### config.mk
export PLATFORM = ihp-sg13g2
export DESIGN_NAME = div24u_seq_restoring
export DESIGN_NICKNAME = d
export VERILOG_FILES = /design/src/rtl/div24u_seq_restoring.sv
export SDC_FILE = /design/constraint.sdc
export NUM_CORES = 1
export LEC_CHECK = 0
export ABC_AREA = 1
export ABC_CLOCK_PERIOD_IN_PS = 3100
export BUFFER_PORTS_ARGS = -buffer_cell sg13g2_buf_2
export CAP_MARGIN = 20
export CORE_ASPECT_RATIO = 0.8
export CORE_MARGIN = 17
export CORE_UTILIZATION = 55
export CTS_CLUSTER_SIZE = 4
export DETAILED_ROUTE_END_ITERATION = 8
export GPL_TIMING_DRIVEN = 0
export HOLD_SLACK_MARGIN = 0.08
export PLACE_DENSITY = 0.9
export SYNTH_ARGS = -nofsm -noshare
export SYNTH_HDL_FRONTEND = slang
export SYNTH_SLANG_ARGS = --single-unit
### constraint.sdc
create_clock -name CLK -period 3.1 [get_ports CLK]
set_input_delay 0.465 -clock CLK [delete_from_list [all_inputs] [get_ports CLK]]
set_output_delay 0.465 -clock CLK [all_outputs]
set_load 0.01 [all_outputs]
### src/rtl/div24u_seq_restoring.sv
// -----------------------------------------------------------------------------
// div24u_seq_restoring
//   Sequential unsigned restoring divider: 2W-bit dividend / W-bit divisor
//   gives a W-bit quotient and a W-bit remainder. The divider produces one
//   quotient bit per cycle and has valid/ready handshakes on both sides.
//   TRUNC forces dividend LSBs to zero at accept, which makes approximate
//   variants of the divider.
//
// Parameters
//   W      operand width (dividend is 2W bits)
//   TRUNC  number of dividend LSBs zeroed at accept (0 = exact)
//
// Ports
//   CLK        clock, rising edge
//   RST        asynchronous active-high reset
//   IN_VALID   dividend/divisor valid
//   IN_READY   divider idle (combinational from state)
//   A          dividend, 2W bits unsigned
//   B          divisor, W bits unsigned
//   OUT_VALID  result valid (registered)
//   OUT_READY  consumer accepts result
//   Q          quotient (registered)
//   R          remainder (registered)
//   DIV0       divisor was zero
//   OVF        quotient would not fit in W bits
// -----------------------------------------------------------------------------
module div24u_seq_restoring #(
  parameter int unsigned W     = 12,
  parameter int unsigned TRUNC = 0
) (
  input  logic             CLK,
  input  logic             RST,
  input  logic             IN_VALID,
  output logic             IN_READY,
  input  logic [2*W-1:0]   A,
  input  logic [W-1:0]     B,
  output logic             OUT_VALID,
  input  logic             OUT_READY,
  output logic [W-1:0]     Q,
  output logic [W-1:0]     R,
  output logic             DIV0,
  output logic             OVF
);

  localparam int unsigned CW = (W > 1) ? $clog2(W) : 1;

  typedef enum logic [1:0] {
    S_IDLE,
    S_CALC,
    S_DONE
  } state_t;

  state_t          state_q;
  logic [W-1:0]    alo_q;      // low half of the latched dividend, consumed MSB first
  logic [W-1:0]    b_q;
  logic [W:0]      rem_q;
  logic [CW-1:0]   cnt_q;
  logic [W-1:0]    q_q;
  logic [W-1:0]    r_q;
  logic            div0_q;
  logic            ovf_q;
  logic            out_valid_q;

  // Accept-side datapath
  logic [2*W-1:0]  trunc_mask;
  logic [2*W-1:0]  a_m;
  logic [W-1:0]    a_hi;
  logic [W-1:0]    a_lo;

  always_comb begin
    trunc_mask = '0;
    for (int unsigned i = 0; i < 2*W; i++) begin
      trunc_mask[i] = (i >= TRUNC);
    end
    a_m  = A & trunc_mask;
    a_hi = a_m[2*W-1:W];
    a_lo = a_m[W-1:0];
  end

  // One restoring step: shift in the next dividend bit, trial-subtract at W+1 bits
  logic [W:0]      t_d;
  logic            qbit_d;
  logic [W:0]      rem_d;

  always_comb begin
    t_d    = {rem_q[W-1:0], alo_q[cnt_q]};
    qbit_d = (t_d >= {1'b0, b_q});
    rem_d  = qbit_d ? (t_d - {1'b0, b_q}) : t_d;
  end

  always_ff @(posedge CLK or posedge RST) begin
    if (RST) begin
      state_q     <= S_IDLE;
      alo_q       <= '0;
      b_q         <= '0;
      rem_q       <= '0;
      cnt_q       <= '0;
      q_q         <= '0;
      r_q         <= '0;
      div0_q      <= 1'b0;
      ovf_q       <= 1'b0;
      out_valid_q <= 1'b0;
    end else begin
      unique case (state_q)
        S_IDLE: begin
          if (IN_VALID) begin
            alo_q  <= a_lo;
            b_q    <= B;
            div0_q <= 1'b0;
            ovf_q  <= 1'b0;
            if (B == '0) begin
              q_q     <= '1;
              r_q     <= a_lo;
              div0_q  <= 1'b1;
              state_q <= S_DONE;
            end else if (a_hi >= B) begin
              q_q     <= '1;
              r_q     <= '0;
              ovf_q   <= 1'b1;
              state_q <= S_DONE;
            end else begin
              rem_q   <= {1'b0, a_hi};
              cnt_q   <= CW'(W - 1);
              state_q <= S_CALC;
            end
          end
        end

        S_CALC: begin
          rem_q <= rem_d;
          q_q   <= {q_q[W-2:0], qbit_d};
          if (cnt_q == '0) begin
            r_q     <= rem_d[W-1:0];
            state_q <= S_DONE;
          end else begin
            cnt_q <= cnt_q - 1'b1;
          end
        end

        S_DONE: begin
          // OUT_VALID rises one cycle after entering DONE, so every path
          // sees the same registered result/valid relationship.
          if (!out_valid_q) begin
            out_valid_q <= 1'b1;
          end else if (OUT_READY) begin
            out_valid_q <= 1'b0;
            state_q     <= S_IDLE;
          end
        end

        default: state_q <= S_IDLE;
      endcase
    end
  end

  assign IN_READY  = (state_q == S_IDLE);
  assign OUT_VALID = out_valid_q;
  assign Q         = q_q;
  assign R         = r_q;
  assign DIV0      = div0_q;
  assign OVF       = ovf_q;

endmodule

After elaboration in Yosys (flattened, before gate mapping). Cells that the tools add are included.

$add $sub $neg: 2. $lt $le $gt $ge: 3. Equality and inequality tests: 10. Muxes and demuxes: 33. Reductions and logical operators: 10.

Operators with widths (number): $mux 12 (11); $pmux 12 s2 (3); $mux 4 (4); $ne 2x2->1 const B (7); $ge 13x12->1 (1); $ge 12x12->1 (1); $logic_not 12->1 (1); $mux 2 (6); $reduce_and 4->1 (3); $sub 12x12->12 (1); $pmux 4 s2 (1); $mux 1 (6); $pmux 2 s3 (1); $lt 4x5->1 const B (1); $reduce_and 5->1 (1); $bmux 1 s4 (1); $logic_not 4->1 (1); $sub 4x1->4 const B (1); $ne 3x1->1 const B (1); $reduce_and 3->1 (1); $eq 2x1->1 const B (1); $eq 2x2->1 const B (1); $logic_not 2->1 (1); $reduce_and 2->1 (1); $reduce_bool 2->1 (1).

Register bits: 69. Bits of input ports: 40. Logic and storage cells: 68.

Longest topological paths before layout.
Depth in word-level cells: 6. Depth in mapped cells: 26.

Least setup slack after synthesis. No wires, ideal clock.

Kind: input to register. Start: in B[0]. End: reg r_q[1] (netlist: R[1]). Setup time: 0.124 ns. Data arrival time: 1.681 ns. Required time: 2.976 ns. Slack: 1.296 ns. Stages on the path: 20. Path buffers: 1. Path through: inv_1 -> nor2_1 -> o21ai_1 -> o21ai_1 -> o21ai_1 -> nand3_1 -> a22oi_1 -> o21ai_1 -> nand2_1 -> nand2_1 -> o21ai_1 -> nand4_1 -> nand2_1 -> nand3_1 -> nand2_1 -> nand2_2 -> inv_1 -> buf_1 -> nor2_1 -> a21oi_1.

Cells in the longest elaborated chain, start to end: 4. Elaborated cells between the ends (all ways): 7. Classes of those cells: order compare (1); eq/ne (1); mux (3); reduce/logical (2).

Ends and longest elaborated chain: start, declared (RTL line 36) `input logic [W-1:0] B,`; parallel branches: the longest is 4 deep, another holds $ge 12x12->1; end signal, assigned (RTL line 113) `r_q <= a_lo;`; end signal, assigned (RTL line 133) `r_q <= rem_d[W-1:0];`; end, declared (RTL line 59) `logic [W-1:0] r_q;`.

Several ways; the timed one is not identified. The select of a mux whose other input is x is not followed. A chain may end at the register's enable or synchronous reset.

Worst setup path in the final report.
Start: reg cnt_q[2]. End: reg r_q[6] (netlist: R[6]).

Cells in the longest elaborated chain, start to end: 6. Elaborated cells between the ends (all ways): 10. Classes of those cells: add/sub (1); order compare (1); eq/ne (1); mux (5); reduce/logical (2).

Ends and longest elaborated chain: start, declared (RTL line 57) `logic [CW-1:0] cnt_q;`; start signal, assigned (RTL line 123) `cnt_q <= CW'(W - 1);`; start signal, assigned (RTL line 136) `cnt_q <= cnt_q - 1'b1;`; $bmux 1 s4 (RTL line 86) `t_d = {rem_q[W-1:0], alo_q[cnt_q]};`; $mux 1 (not written as such) (RTL line 86); $sub 12x12->12 / $ge 13x12->1 (equally long branches) (RTL line 88, 87); $mux 12 (RTL line 88) `rem_d = qbit_d ? (t_d - {1'b0, b_q}) : t_d;`; $mux 12 (RTL line 132) `if (cnt_q == '0) begin`; $pmux 12 s2 (RTL line 104) `unique case (state_q)`.

Several ways; a longest one is shown, not always the timed one. The select of a mux whose other input is x is not followed.

==> impl_metrics.toml <==
[place]
port_buffers = 67
hpwl_um = 13100
place_ws_ns = 0.599
gp_congestion = 0.482

[clocking]
numClockSinks = 69
cts_hold_buf = 0
cts_buffers = 17
ctsRootBufferMaster = "buf_4"
post_cts_resized = 0
clockBufferDepth = 2
tritoncts = "built"
cts_max_level = 4
clk_latency_ns = 0.34
postCtsSetupRepairBufs = 0
clkSlewWorstSetupHoldPaths_ns = 0.03

[yosys]
synth_area_um2 = 7190
synth-main-ff-cell = "dfrbpq_1"
syn_nets = 551
synth-seq-area-share_pct = 47.0
synth_top_area_share_pct = 47.0
ys_types = 29
synth_seq_cells = 69
yosys.area.top_type = "dfrbpq_1"
synth_area_leaders = "dfrbpq_1 (47%), nor2_1 (8.3%), nand2_1 (6.5%)"
ys_warn_count = 1
synthCells = 511
syn-mean-instance-area_um2 = 14.1

[timing]
fin_tns_setup_ns = 0
relSlewSlack_pct = 87.4
rsz0062_at_grt = "no"
timing.fmax_ghz = 0.418
setup_viol_count_final = 0
tightest_slew_ns = 0.316
finClkSkew_ns = 0.00495
post-route-min-period_ns = 2.39
fin_ws_ns = 0.705
timing.final.crit_share_pct = 77.2
drv_fanout = 1
finalHoldViolCount = 0
final-max-slew-violation-count = 0

[flow_run]
cap_violations = 0

[outcome]
violations = "fanout limit"
status = "finished with violations"

[power]
leakagePower_uw = 0.311
peakVddDrop_mv = 6.61
power_density_nw_per_um2 = 510

[drt]
drt_iter0_drc = 325
totalWireLength_um = 16400
drc = 0
via_per_inst = 6.16
detail-route-antenna-nets = 0
wire_per_inst_um = 25.8
drt-pass1-iter-count = 5
via_count = 3904

[worst_setup_path]
critical_path.top_delay_family = "simple AND/OR/NAND/NOR gates"
cp_max_fo = 8
cpMostUsedCell = "nand2_2"
critical_path.endpoint_type = "flip-flop"
critPathLaunchType = "flip-flop"
worstSetupPathType = "flip-flop to flip-flop"
worstReg2RegEnd = "R[6]"
arrival_ns = 2.60
cp.required_ns = 3.30
worstRegToRegCells = 26
rrSetupSlack_ns = 0.71
crit_path_top_delay_cell = "buf_1"
critPathBufInv = 4
r2r_start = "cnt_q[2]"
slowest_delay_ns = 0.23

[hold_path]
worstHoldStart = "alo_q[10]"
hold_end = "alo_q[10]"
hold_path.class = "flip-flop to flip-flop"
whs_path_depth = 2

[floorplan]
start_util_pct = 57.5
fp.dieH_um = 136
num_rows = 26
die_w_um = 162
nWellTaps = 0
io_pins = 68
coreArea_um2 = 12500
die_area_um2 = 22100

[grt]
grt_pass1_vias = 3885
antenna_found_initial = 0
grt.total_usage_pct = 10.4
grt_max_degree = 17
grt_overflow = 0
grt_pass1_wl_um = 25500

[cells_and_area]
fill_cells = 607
drive_gt1_share_pct = 20.7
n_antenna_cell = 0
fin_nets = 665
syn_to_final_growth_pct = 17.6
[through the flow]
step	power [µW]	std cells	util, %	hold WS (ns)	area (µm²)
detailed placement	3610	606	64.0	0.281	8000
global placement	3470	578	62.4	0.278	7800
floorplan	3090	511	-	0.266	7190
global route	4560	634	67.6	0.301	8460
CTS	4290	634	67.6	0.291	8460
finish	4310	634	67.6	0.288	8460
[state kept, by name, indices dropped and copies added, names as in the netlist]
name,cells
cnt_q,4
OUT_VALID,1
alo_q,12
rem_q,12
Q,12
DIV0,1
b_q,12
R,12
state_q,2
OVF,1
[cells by family (layout without fill, tap and decap cells)]
kind of cell	count (synthesis)	count (layout)	share of synthesized area, %
buf+inv	93	216	9.33
xor+xnor	12	12	2.42
flops	69	69	47.0
compound gates	106	106	14.4
mux	2	2	0.505
simple gates	229	229	26.3
[layout by cell type, fill, tap and decap left out]
| cell | instances |
|---|---|
| inv_16 | 1 |
| nand2b_1 | 13 |
| buf_16 | 1 |
| nand4_1 | 5 |
| a21oi_2 | 6 |
| nor2_2 | 2 |
| buf_4 | 1 |
| nor3_1 | 2 |
| inv_2 | 3 |
| a21o_1 | 3 |
| nand3_1 | 19 |
| nand2_1 | 64 |
| dfrbpq_1 | 69 |
| nor4_1 | 3 |
| buf_2 | 68 |
| inv_4 | 1 |
| nand2_2 | 29 |
| o21ai_1 | 43 |
| mux2_1 | 2 |
| inv_1 | 79 |
| buf_1 | 43 |
| nand3b_1 | 3 |
| xor2_1 | 3 |
| a22oi_1 | 17 |
| xnor2_1 | 9 |
| and2_1 | 1 |
| a21oi_1 | 37 |
| nor2b_1 | 6 |
| nor2_1 | 82 |
| buf_8 | 19 |
[Yosys cell counts, drive strengths merged (5+ instances only)]
| cell type | instances |
|---|---|
| o21ai | 43 |
| a21oi | 43 |
| a22oi | 17 |
| inv | 73 |
| nor2 | 84 |
| xnor2 | 9 |
| nand2b | 13 |
| nand4 | 5 |
| nand3 | 19 |
| buf | 20 |
| dfrbpq | 69 |
| nor2b | 6 |
| nand2 | 93 |
[power by group]
part           internal [µW]  switching [µW]  total [µW]
sequential              1720             162        1880
clock                    399             251         651
combinational            707            1070        1780
total                   2830            1480        4310
[worst reg2reg max path, stage by stage, from the launching register on]
cell      delay (ns)
dfrbpq_1        0.20
buf_16          0.09
inv_16          0.03
nand2_1         0.05
nand3_1         0.05
nand2_1         0.06
nor2b_1         0.08
nand2_2         0.06
nand3_1         0.07
nand2_2         0.06
nand2_2         0.05
nand2_2         0.06
nand2_2         0.05
nand2_2         0.05
nand2_2         0.05
nand2_2         0.06
nand2_2         0.05
nand2_2         0.05
nand2_2         0.04
nand3_1         0.12
nand2_2         0.08
nand2_2         0.13
buf_8           0.12
buf_1           0.23
nand2_2         0.06
nand3_1         0.19
a21oi_1         0.12
[layout make-up]
class	instances	area [µm²]	share of cell area [%]
Inverter	73	437	5.17
Clock buffer	17	392	4.64
Buffer	20	234	2.77
Timing Repair Buffer	95	811	9.59
Sequential cell	69	3380	40.0
Multi-Input combinational cell	349	3140	37.1
Clock inverter	11	59.9	0.708
[routing by layer]
metal / share of wire, % / vias up / routed length [µm] / global-route usage (%)
Metal1: - / 1926 / - / -
Metal4: 8.2 / 2 / 1340 / 0.670
Metal2: 49 / 1751 / 7950 / 26.4
Metal5: 0.17 / - / 28 / 0
Metal3: 43 / 225 / 7050 / 16.1
[how the worst max path moves through the flow]
stage | from | to | slack, ns | cells past startpoint
final | cnt_q[2] | R[6] | 0.71 | 26
after floorplan | RST | DIV0 | 1.22 | 1
after global routing | cnt_q[2] | R[6] | 0.49 | 26
after global placement | RST | R[5] | 0.75 | 2
after detailed placement | B[0] | R[0] | 0.60 | 22
after CTS | cnt_q[2] | R[6] | 0.74 | 26
No activity file was read; power rests on OpenSTA's default activity.
